$ cat src/rtl/add32_serial_pkg.sv
// Shared ALU definitions for the serial add/subtract unit: FSM state
// encodings, slice width and the add/sub opcodes the decoder maps onto 'sub'.
package add32_serial_pkg;

    localparam int SLICE_W = 8;

    typedef enum logic [1:0] {
        IDLE = 2'd0,
        RUN  = 2'd1,
        DONE = 2'd2
    } state_e;

    localparam logic [3:0] ALU_OP_ADD = 4'b0000;
    localparam logic [3:0] ALU_OP_SUB = 4'b1000;

    // Decoder helper: subtract is the only opcode that asserts 'sub'.
    function automatic logic alu_op_is_sub(input logic [3:0] op);
        return (op == ALU_OP_SUB);
    endfunction

endpackage

$ cat src/rtl/add32_serial_add8.sv
// 8-bit carry-lookahead slice: two 4-bit lookahead groups, with the upper
// group's carry-in formed from the lower group's generate/propagate.
module add8
    import add32_serial_pkg::*;
(
    input  logic [SLICE_W-1:0] a_i,
    input  logic [SLICE_W-1:0] b_i,
    input  logic               c_i,
    output logic [SLICE_W-1:0] s_o,
    output logic               c_o
);

    logic [SLICE_W-1:0] gen;
    logic [SLICE_W-1:0] prop;
    logic [SLICE_W:0]   carry;
    logic               grpGen;
    logic               grpProp;

    // Bit generate/propagate terms and the lower group's lookahead summary.
    always_comb begin
        gen     = a_i & b_i;
        prop    = a_i ^ b_i;
        grpGen  = gen[3]
                | (prop[3] & gen[2])
                | (prop[3] & prop[2] & gen[1])
                | (prop[3] & prop[2] & prop[1] & gen[0]);
        grpProp = &prop[3:0];
    end

    // Carries inside each group; the upper group starts from the lookahead carry.
    always_comb begin
        carry    = '0;
        carry[0] = c_i;
        for (int i = 0; i < 4; i++) begin
            carry[i+1] = gen[i] | (prop[i] & carry[i]);
        end
        carry[4] = grpGen | (grpProp & c_i);
        for (int i = 4; i < SLICE_W; i++) begin
            carry[i+1] = gen[i] | (prop[i] & carry[i]);
        end
    end

    assign s_o = prop ^ carry[SLICE_W-1:0];
    assign c_o = carry[SLICE_W];

endmodule

$ cat src/rtl/add32_serial.sv
// Multi-cycle add/subtract unit: one 8-bit CLA slice is reused NSLICE times,
// with the inter-slice carry held in a register between edges.
module add32_serial
    import add32_serial_pkg::*;
#(
    parameter int NSLICE = 4
) (
    input  logic                      clk,
    input  logic                      rst,
    input  logic                      in_valid,
    output logic                      in_ready,
    input  logic [SLICE_W*NSLICE-1:0] a,
    input  logic [SLICE_W*NSLICE-1:0] b,
    input  logic                      sub,
    output logic                      out_valid,
    input  logic                      out_ready,
    output logic [SLICE_W*NSLICE-1:0] s,
    output logic                      cout,
    output logic                      ovf,
    output logic                      zero,
    output logic                      neg
);

    localparam int W     = SLICE_W * NSLICE;
    localparam int IDX_W = (NSLICE > 1) ? $clog2(NSLICE) : 1;

    state_e             state_q;
    logic [W-1:0]       a_q;
    logic [W-1:0]       b_q;
    logic [W-1:0]       acc_q;
    logic [W-1:0]       acc_d;
    logic [W-1:0]       s_q;
    logic               carry_q;
    logic [IDX_W-1:0]   idx_q;
    logic               in_ready_q;
    logic               out_valid_q;
    logic               cout_q;
    logic               ovf_q;
    logic               zero_q;
    logic               neg_q;

    logic [SLICE_W-1:0] aSlice;
    logic [SLICE_W-1:0] bSlice;
    logic [SLICE_W-1:0] sliceSum;
    logic               sliceCout;
    logic               lastSlice;

    // Route the byte selected by idx into the shared slice adder.
    always_comb begin
        aSlice = '0;
        bSlice = '0;
        for (int k = 0; k < NSLICE; k++) begin
            if (idx_q == IDX_W'(k)) begin
                aSlice = a_q[k*SLICE_W +: SLICE_W];
                bSlice = b_q[k*SLICE_W +: SLICE_W];
            end
        end
    end

    add8 u_add8 (
        .a_i (aSlice),
        .b_i (bSlice),
        .c_i (carry_q),
        .s_o (sliceSum),
        .c_o (sliceCout)
    );

    // Merge this edge's slice sum into the partial-result accumulator.
    always_comb begin
        acc_d = acc_q;
        for (int k = 0; k < NSLICE; k++) begin
            if (idx_q == IDX_W'(k)) begin
                acc_d[k*SLICE_W +: SLICE_W] = sliceSum;
            end
        end
    end

    assign lastSlice = (idx_q == IDX_W'(NSLICE - 1));

    // Handshake FSM; the visible result and flags load only on the last slice
    // so a partial sum never reaches the outputs.
    always_ff @(posedge clk) begin
        if (rst) begin
            state_q     <= IDLE;
            in_ready_q  <= 1'b1;
            out_valid_q <= 1'b0;
            a_q         <= '0;
            b_q         <= '0;
            acc_q       <= '0;
            s_q         <= '0;
            carry_q     <= 1'b0;
            idx_q       <= '0;
            cout_q      <= 1'b0;
            ovf_q       <= 1'b0;
            zero_q      <= 1'b0;
            neg_q       <= 1'b0;
        end else begin
            case (state_q)
                IDLE: begin
                    if (in_valid) begin
                        a_q        <= a;
                        b_q        <= b ^ {W{sub}};
                        carry_q    <= sub;
                        idx_q      <= '0;
                        acc_q      <= '0;
                        in_ready_q <= 1'b0;
                        state_q    <= RUN;
                    end
                end
                RUN: begin
                    acc_q   <= acc_d;
                    carry_q <= sliceCout;
                    idx_q   <= idx_q + IDX_W'(1);
                    if (lastSlice) begin
                        idx_q       <= '0;
                        s_q         <= acc_d;
                        cout_q      <= sliceCout;
                        neg_q       <= acc_d[W-1];
                        zero_q      <= (acc_d == '0);
                        ovf_q       <= (a_q[W-1] == b_q[W-1]) && (acc_d[W-1] != a_q[W-1]);
                        out_valid_q <= 1'b1;
                        state_q     <= DONE;
                    end
                end
                DONE: begin
                    if (out_ready) begin
                        out_valid_q <= 1'b0;
                        in_ready_q  <= 1'b1;
                        state_q     <= IDLE;
                    end
                end
                default: begin
                    out_valid_q <= 1'b0;
                    in_ready_q  <= 1'b1;
                    state_q     <= IDLE;
                end
            endcase
        end
    end

    assign in_ready  = in_ready_q;
    assign out_valid = out_valid_q;
    assign s         = s_q;
    assign cout      = cout_q;
    assign ovf       = ovf_q;
    assign zero      = zero_q;
    assign neg       = neg_q;

endmodule

$ cat config.mk
export PLATFORM = asap7
export DESIGN_NAME = add32_serial
export DESIGN_NICKNAME = d
export VERILOG_FILES = /design/src/rtl/add32_serial_pkg.sv /design/src/rtl/add32_serial_add8.sv /design/src/rtl/add32_serial.sv
export SDC_FILE = /design/constraint.sdc
export NUM_CORES = 1
export LEC_CHECK = 0
export ABC_CLOCK_PERIOD_IN_PS = 1540
export BUFFER_PORTS_ARGS = -buffer_cell BUFx2_ASAP7_75t_R
export CORE_ASPECT_RATIO = 0.7
export CORE_MARGIN = 3
export CORE_UTILIZATION = 63
export CORNER = BC
export DETAILED_ROUTE_END_ITERATION = 12
export GPL_TIMING_DRIVEN = 1
export PLACE_DENSITY = 0.89
export SLEW_MARGIN = 40
export SYNTH_ARGS = -nofsm -noshare
export SYNTH_HDL_FRONTEND = slang
export SYNTH_SLANG_ARGS = --single-unit
export TNS_END_PERCENT = 100
$ cat constraint.sdc
# times in ps, capacitances in fF
create_clock -name clk -period 1540 [get_ports clk]
set_clock_uncertainty 5 [all_clocks]
set_input_delay 385 -clock clk [delete_from_list [all_inputs] [get_ports clk]]
set_output_delay 385 -clock clk [all_outputs]
set_load 2 [all_outputs]
==> impl_metrics.yaml, run 1 <==
yosys:
  synthSimpleGateAreaFrac_pct: 18.9
  ys_types: 33
  ys_ff_latch: 138
  synth_area_um2: 101
  synth_compound_area_share_pct: 25.7
  synth.avg_cell_area_um2: 0.133
  synth_nets: 837
  ys_seq_area_share_pct: 39.8
  synth_comb_area_leader: "compound AO/OA/AOI/OAI gates"
  ys_dominant_reg_cell: "DFFHQNx1"
  yosys_warnings: 1
  syn_inst: 761
  synthArstFlopShare_pct: 0
  synth_fa_ha_area_share_pct: 1.80
  synthXorXnorAreaFrac_pct: 5.39
layout:
  drive_above_1_share_pct: 45.3
  nets: 914
  diodes: 0
  fill_cells: 702
  fin_util_pct: 74.1
  stdcell_area_um2: 115
  instances_no_fill: 925
  synthToLayoutAreaGrowth_pct: 13.3
clock_network:
  post_cts.repair.setup_buffers: 0
  ctsRootBufferMaster: "BUFx4"
  cts_hold_buf: 0
  h-tree-depth: 4
  cts_tree: "built"
  clk_path_buf_depth: 2
  cts_buffers: 17
  cts_resized: 0
  clk_latency_ps: 62
  clk_pin_slew_worst_paths_ps: 11
  clock_sinks: 138
worst_hold_path:
  hold_path.class: "register to register"
  min_to: "s[10]"
  hold_path_depth: 1
  hold_start: "s[10]"
worst_setup_path:
  rr_worst_depth: 21
  critPathKind: "register to register"
  reg2reg_to: "zero"
  cpMaxStageDelayCell: "DFFHQNx1"
  crit_chain: "INVx1, OA211x2, AO21x1, FAx1, INVx1, MAJx2, MAJx2, MAJx2, FAx1, INVx1, FAx1, INVx1, FAx1, INVx1, FAx1, BUFx2, AO22x1, AO32x1, AND5x1, AND5x1, AO32x2"
  regToRegStartpoint: "idx_q[1]"
  critPathMaxFanout: 31
  end_kind: "register"
  worst_ep_required_time_ps: 1588
  rrSetupSlack_ps: 861
  worstPathArrival_ps: 727
  critPathLaunchType: "register"
  max_stage_delay_ps: 103
floorplanning:
  die_w_um: 21.1
  core_area_um2: 155
  die_h_um: 16.6
  initial_core_util_pct: 65.4
  core.rowCount: 38
  pin_count: 107
  dieArea_um2: 351
timing:
  relSlewSlack_pct: 50.2
  tns_ps: 0
  fin_hold_ws_ps: 37.0
  rsz0062_at_grt: "false"
  setup_ws_ps: 861
  worstMarginPinSlew_ps: 159
  slew_violations: 0
  setup_viol: 0
  fmax_mhz: 1470
  hold_viol: 0
  period_share_pct: 44.1
  finalCriticalPeriod_ps: 679
status:
  status: "finished, final reports clean"
placed_design:
  port-buffer-count: 106
  dp_cells: 890
  gp_congestion: 0.570
  place_ws_ps: 845
  hpwl_um: 1700
  place_area_um2: 108
grt:
  grt.overflow.total: 0
  grt_pass1_vias: 6539
  grt_pass1_wl_um: 3530
  grtUsageTotal_pct: 7.73
  grt_max_degree: 129
routing:
  vias_per_cell: 7.73
  wl_m4_um: 330
  route.m3.wl_um: 1010
  dr.pass1.iters: 4
  drc: 0
  wl_um: 2290
  wl_m2_um: 833
  drt_iter0_markers: 286
  ant_nets: 0
  vias: 7151
  wire_per_inst_um: 2.48
flow_run:
  drv_cap: 0
power:
  leakage_nw: 78.8
  ir_worst_vdd_mv: 1.94
  cellPowerDensity_nw_per_um2: 3320
  power_uw: 380
power by group:
| group | switching (mW) | total, mW | internal, mW |
|---|---|---|---|
| Sequential | 0.00698 | 0.151 | 0.144 |
| Combinational | 0.0366 | 0.0722 | 0.0356 |
| Clock | 0.0538 | 0.156 | 0.103 |
| Total | 0.0973 | 0.380 | 0.283 |
final cells by class:
cell class	instances	area, µm²	area share [%]
Multi-Input combinational cell	482	52.5	45.8
Sequential cell	138	40.3	35.1
Clock buffer	28	5.67	4.95
Tap cell	76	2.22	1.94
Timing Repair Buffer	126	10.5	9.19
Clock inverter	2	0.146	0.127
Inverter	73	3.24	2.83
sequential cells by signal (all words and copies together), names as in the netlist, 2 cells and up:
signal and cells:
a_q 32, acc_q 32, b_q 32, s 32, idx_q 2, state_q 2
cells in the final DEF, fill, tap and decap left out, types with 2 or more instances in the layout:
| master | n |
|---|---|
| DFFHQNx1 | 137 |
| NAND2x1 | 121 |
| BUFx2 | 116 |
| OA211x2 | 113 |
| INVx1 | 71 |
| AND2x2 | 42 |
| AO21x1 | 34 |
| XOR2x2 | 33 |
| OAI22x1 | 30 |
| OR2x2 | 17 |
| OAI21x1 | 16 |
| BUFx10 | 16 |
| AND3x1 | 15 |
| OA21x2 | 12 |
| FAx1 | 7 |
| NOR2x1 | 6 |
| AO32x1 | 6 |
| BUFx3 | 6 |
| OR3x1 | 5 |
| BUFx12 | 4 |
| BUFx16f | 4 |
| INVx3 | 3 |
| MAJx2 | 3 |
| AOI21x1 | 3 |
| AO22x1 | 3 |
| AND4x1 | 3 |
| AND5x1 | 3 |
| BUFx4f | 3 |
| AOI211x1 | 2 |
| AO221x1 | 2 |
| BUFx24 | 2 |
worst max-delay path, delay by kind of cell (launching register included):
kind / cells / cell delay [ps]
fa+ha+maj: 8 / 206
flops: 1 / 103
buf+inv: 6 / 161
compound gates: 5 / 134
simple gates: 2 / 56
synthesized netlist by cell type, drive strengths merged (5+ instances only):
cell / instances / share of area [%]
OR2: 17 / 1.5
AO32: 7 / 0.82
OA211: 113 / 13
OAI22: 30 / 4.3
NOR2: 6 / 0.52
NAND2: 121 / 10
OA21: 12 / 1.2
AO21: 34 / 2.9
AND2: 43 / 3.8
OAI21: 16 / 1.8
DFFHQN: 138 / 40
INV: 73 / 3.2
FA: 7 / 1.4
XOR2: 33 / 5.2
AND3: 16 / 1.4
OR3: 5 / 0.43
BUF: 68 / 5.3
cell families after synthesis:
group	Yosys count
buffers and inverters	141
AND/OR/NAND/NOR	215
AO/OA/AOI/OAI	223
XOR/XNOR	34
adder cells (fa/ha/maj)	10
flip-flops	138
routing by layer:
| metal | GRT usage (%) | share of wire [%] | vias up |
|---|---|---|---|
| M4 | 3.56 | 14 | 73 |
| M6 | 0 | 0 | 0 |
| M5 | 2.87 | 5.0 | 0 |
| M7 | 0 | 0 | - |
| M3 | 13.6 | 44 | 593 |
| M1 | - | - | 2721 |
| M2 | 17.8 | 36 | 3764 |
worst max path at each step:
stage	slack [ps]	end	startpoint
2_1_floorplan	988	zero	idx_q[0]
3_3_place_gp	808	zero	idx_q[1]
3_5_place_dp	845	zero	idx_q[1]
4_1_cts	848	zero	idx_q[1]
5_1_grt	849	zero	idx_q[1]
6_report	861	zero	idx_q[1]
No activity file was read; power rests on OpenSTA's default activity.
==> run 2: changes to the inputs <==
ABC_CLOCK_PERIOD_IN_PS = 570   (was 1540)
CORE_UTILIZATION = 53   (was 63)
PLACE_DENSITY = 0.81   (was 0.89)
clock period = 570 ps   (was 1540 ps; I/O delays follow)
==> run 2 against run 1 <==
  * Power grew to 2.7 times the previous value
  * Flip-flop and latch count did not move
  * Final cell count up 0.22%
  * Routed wire length down 1.3%
  * Cell area decreased by 0.75%
  * Global-route usage down 0.92 points
  * Largest power group unchanged
==> impl_metrics.yaml, run 2 (synthesized netlist as in run 1, its figures left out) <==
status:
  status: "finished, final reports clean"
routing:
  ant_nets: 0
  wl_m2_um: 891
  dr.pass1.iters: 4
  wl_um: 2260
  vias: 6967
  route.m3.wl_um: 937
  drt_iter0_markers: 232
  drc: 0
  wl_m4_um: 312
  wire_per_inst_um: 2.44
  vias_per_cell: 7.52
clock_network:
  cts_buffers: 17
  post_cts.repair.setup_buffers: 0
  clock_sinks: 138
  clk_pin_slew_worst_paths_ps: 11
  cts_resized: 0
  cts_hold_buf: 0
  ctsRootBufferMaster: "BUFx4"
  clk_latency_ps: 62
  clk_path_buf_depth: 2
  h-tree-depth: 4
  cts_tree: "built"
timing:
  finalCriticalPeriod_ps: 533
  tns_ps: 0
  rsz0062_at_grt: "false"
  setup_ws_ps: 36.8
  fin_hold_ws_ps: 35.9
  hold_viol: 0
  relSlewSlack_pct: 51.5
  setup_viol: 0
  slew_violations: 0
  fmax_mhz: 1880
  period_share_pct: 93.5
  worstMarginPinSlew_ps: 155
worst_setup_path:
  rrSetupSlack_ps: 37
  worst_ep_required_time_ps: 617
  critPathKind: "register to register"
  critPathLaunchType: "register"
  end_kind: "register"
  regToRegStartpoint: "idx_q[0]"
  reg2reg_to: "zero"
  worstPathArrival_ps: 580
  critPathMaxFanout: 23
  rr_worst_depth: 21
power:
  cellPowerDensity_nw_per_um2: 8990
  ir_worst_vdd_mv: 5.67
  leakage_nw: 77.3
floorplanning:
  pin_count: 107
  dieArea_um2: 395
  die_w_um: 22.5
  core.rowCount: 41
  initial_core_util_pct: 55.5
  die_h_um: 17.6
  core_area_um2: 182
grt:
  gr-usage-m3_pct: 11.4
  top_usage_layer: "M2"
  grt_pass1_wl_um: 3470
  grt.overflow.total: 0
  use_m2_pct: 15.8
  use_m4_pct: 3.89
  grt_max_degree: 129
  grtUsageTotal_pct: 6.80
  grt_pass1_vias: 6427
placed_design:
  hpwl_um: 1700
  port-buffer-count: 106
  gp_congestion: 0.584
  place_ws_ps: 39.7
layout:
  drive_above_1_share_pct: 45.1
  fill_cells: 890
  multi_input_area_um2: 52.5
  nets: 910
  mostFrequentLayoutCell: "DFFHQNx1"
  final_cell_mix: "137 x DFFHQNx1, 121 x NAND2x1, 113 x OA211x2"
  synthToLayoutAreaGrowth_pct: 12.4
  seqCellArea_um2: 40.3
  fin_util_pct: 62.3
  diodes: 0
worst_hold_path:
  hold_start: "s[10]"
  min_to: "s[10]"
  hold_path_depth: 1
  hold_path.class: "register to register"
flow_run:
  drv_cap: 0
==> run 2: power breakdown <==
group / switching, mW / internal [mW]
Sequential: 0.0181 / 0.390
Combinational: 0.0963 / 0.0912
Clock: 0.144 / 0.283
==> run 2: layout make-up <==
cell class	instances	area share (%)
clock buffer	28	5.05
clock inverter	2	0.128
inverter	73	2.85
multi-input combinational	482	46.2
sequential	138	35.4
tap	82	2.10
timing repair buffer	122	8.29
==> run 2: how the worst max path moves through the flow <==
stage / from / to / slack [ps]
floorplan: idx_q[0] / zero / 18
global placement: idx_q[0] / zero / 51
detailed placement: idx_q[0] / zero / 40
CTS: idx_q[0] / zero / 42
global route: idx_q[0] / zero / 18
finish: idx_q[0] / zero / 37
==> run 2: worst max-delay path, stage by stage (launching register included) <==
cell	delay [ps]
DFFHQNx2	69
INVx3	44
OAI21x1	12
AO21x1	21
FAx1	19
INVx1	16
MAJx2	23
MAJx2	20
MAJx2	22
FAx1	16
INVx1	13
FAx1	17
INVx1	12
FAx1	17
INVx1	12
FAx1	38
BUFx3	26
AO22x1	18
AO32x1	19
AND5x1	29
AND5x1	28
AO32x2	21
==> run 2: layer usage <==
layer  share of wire [%]  up-vias
M1                     -     2712
M2                    39     3686
M3                    41      486
M4                    14       83
M5                   5.3        0
M6                     0        0
M7                     0        -
==> run 2: stage by stage <==
| stage | power, mW | instances | area (µm²) |
|---|---|---|---|
| after floorplan | 0.573 | 761 | 101 |
| after global placement | 0.602 | 896 | 107 |
| after detailed placement | 0.604 | 896 | 107 |
| after CTS | 1.02 | 926 | 113 |
| after global routing | 1.05 | 927 | 114 |
| final | 1.02 | 927 | 114 |
==> run 3: changes to the inputs <==
==> constraint.sdc (replaced) <==
# times in ps, capacitances in fF
create_clock -name clk -period 570 [get_ports clk]
set_clock_uncertainty 5 [all_clocks]
set_input_delay 28.5 -clock clk [delete_from_list [all_inputs] [get_ports clk]]
set_output_delay 28.5 -clock clk [all_outputs]
set_load 2 [all_outputs]
==> run 3 against run 2 <==
  * Register-to-register slack hardly changed
  * First-iteration DRC count is 3.4% lower
  * Setup slack worse by 1.3 ps
  * Global-route usage is 0.47 points higher
  * Sequential power hardly changed
  * Count of clock-buffer cells in the layout is 2 lower
  * Routed wire length is 7.3% higher
  * Core utilization is 4.8 points higher
  * Largest power group unchanged
  * Critical endpoint unchanged
  * Largest cell class unchanged
  * Cell area is 7.7% higher
==> impl_metrics.yaml, run 3 (synthesized netlist as in run 1, its figures left out) <==
clock_network:
  h-tree-depth: 4
  cts_tree: "built"
  cts_resized: 0
  clk_path_buf_depth: 2
  cts_buffers: 17
  clk_latency_ps: 63
  ctsRootBufferMaster: "BUFx4"
  clock_sinks: 138
  clk_pin_slew_worst_paths_ps: 12
timing:
  period_share_pct: 93.8
  finalCriticalPeriod_ps: 535
  slew_violations: 0
  tns_ps: 0
  setup_viol: 0
  relSlewSlack_pct: 58.0
  worstMarginPinSlew_ps: 134
  fmax_mhz: 1870
  hold_viol: 0
  rsz0062_at_grt: "false"
power:
  leakage_nw: 83.1
  cellPowerDensity_nw_per_um2: 8580
  ir_worst_vdd_mv: 5.26
floorplanning:
  core.rowCount: 41
  pin_count: 107
  die_h_um: 17.6
  core_area_um2: 182
  die_w_um: 22.5
  initial_core_util_pct: 55.5
  dieArea_um2: 395
grt:
  grt_pass1_vias: 7062
  grt_max_degree: 42
  grtUsageTotal_pct: 7.27
  grt.overflow.total: 0
  grt_pass1_wl_um: 3710
flow_run:
  drv_cap: 0
placed_design:
  port-buffer-count: 106
  hpwl_um: 1750
  gp_congestion: 0.588
  place_area_um2: 109
layout:
  seqCellArea_um2: 40.3
  diodes: 0
  drive_above_1_share_pct: 51.3
  stdcell_area_um2: 122
  fin_util_pct: 67.1
  mostFrequentLayoutCell: "BUFx2"
  final_cell_mix: "209 x BUFx2, 137 x DFFHQNx1, 121 x NAND2x1"
  fill_cells: 823
  multi_input_area_um2: 52.5
  synthToLayoutAreaGrowth_pct: 21.0
  nets: 1017
worst_setup_path:
  worstPathArrival_ps: 582
  crit_chain: "INVx3, OAI21x1, AO21x1, FAx1, INVx1, MAJx2, MAJx2, MAJx2, FAx1, INVx1, FAx1, INVx1, FAx1, INVx1, FAx1, BUFx3, AO22x1, AO32x1, AND5x1, AND5x1, AO32x2"
  critPathMaxFanout: 23
  critPathKind: "register to register"
  max_stage_delay_ps: 69
  worst_ep_required_time_ps: 618
  cpMaxStageDelayCell: "DFFHQNx2"
  critPathLaunchType: "register"
  end_kind: "register"
  crit_path_frequent_cell: "FAx1"
routing:
  wl_um: 2430
  drt_iter0_markers: 224
  vias_per_cell: 7.40
  drc: 0
  ant_nets: 0
  vias: 7660
  dr.pass1.iters: 4
  wire_per_inst_um: 2.34
worst_hold_path:
  hold_path.class: "input port to register"
status:
  status: "finished, final reports clean"
## run 3: changes by cell type in the layout (fill, tap and decap cells not counted)
cell     previous run  this run
BUFx4f              1         4
INVx5               0         1
BUFx16f             1         4
BUFx2             109       209
BUFx24              2         3
BUFx12              5         2
INVx6               0         1
BUFx3              14        15
INVx3               3         4
## run 3: where the power goes
| group | internal [mW] | switching, mW | total (mW) |
|---|---|---|---|
| logic | 0.105 | 0.102 | 0.207 |
| clock network | 0.281 | 0.155 | 0.436 |
| registers | 0.389 | 0.0186 | 0.408 |
## run 3: worst paths after layout
check | cells after the start | slack (ps) | to | start
setup / recovery | 21 | 35 | zero | idx_q[0]
hold / removal | 5 | 2 | in_ready | out_ready
setup reg to reg | 21 | 35 | zero | idx_q[0]
hold reg to reg | 1 | 36 | s[10] | s[10]
## run 3: repair_timing
| action | 4_1_cts | 5_1_grt |
|---|---|---|
| hold endpoints to repair | 76 | 0 |
| hold buffers | 103 | 0 |
| endpoints found under the setup margin | 0 | 0 |
| setup buffers | 0 | 0 |
## run 3: worst max-delay path: cells and delay by family (launching register included)
kind,cells,cell delay [ps]
fa+ha+maj,8,175
simple gates,2,57
buf+inv,6,124
compound gates,5,89
flops,1,69
## run 3: cell type report
cell class	count	share of cell area (%)
clock buffer	26	4.59
clock inverter	5	0.357
inverter	73	2.64
multi-input combinational	482	42.9
sequential	138	32.9
tap	82	1.95
timing repair buffer	229	14.7
## run 3: through the flow
stage	setup slack, ps	hold slack [ps]	power [mW]	instances
2_1_floorplan	17.9	29.5	0.573	761
3_3_place_gp	51.2	35.5	0.601	897
3_5_place_dp	40.0	35.1	0.606	901
4_1_cts	37.5	0.183	1.05	1035
5_1_grt	24.1	0.771	1.07	1035
6_report	35.5	2.48	1.05	1035
## run 3: per-layer routing
| metal | track usage, % | vias up | routed length [µm] |
|---|---|---|---|
| M7 | 0 | - | 0 |
| M4 | 3.51 | 84 | 336 |
| M2 | 16.3 | 4055 | 903 |
| M3 | 13.1 | 593 | 1060 |
| M5 | 2.76 | 0 | 123 |
| M1 | - | 2928 | - |
| M6 | 0 | 0 | 0 |
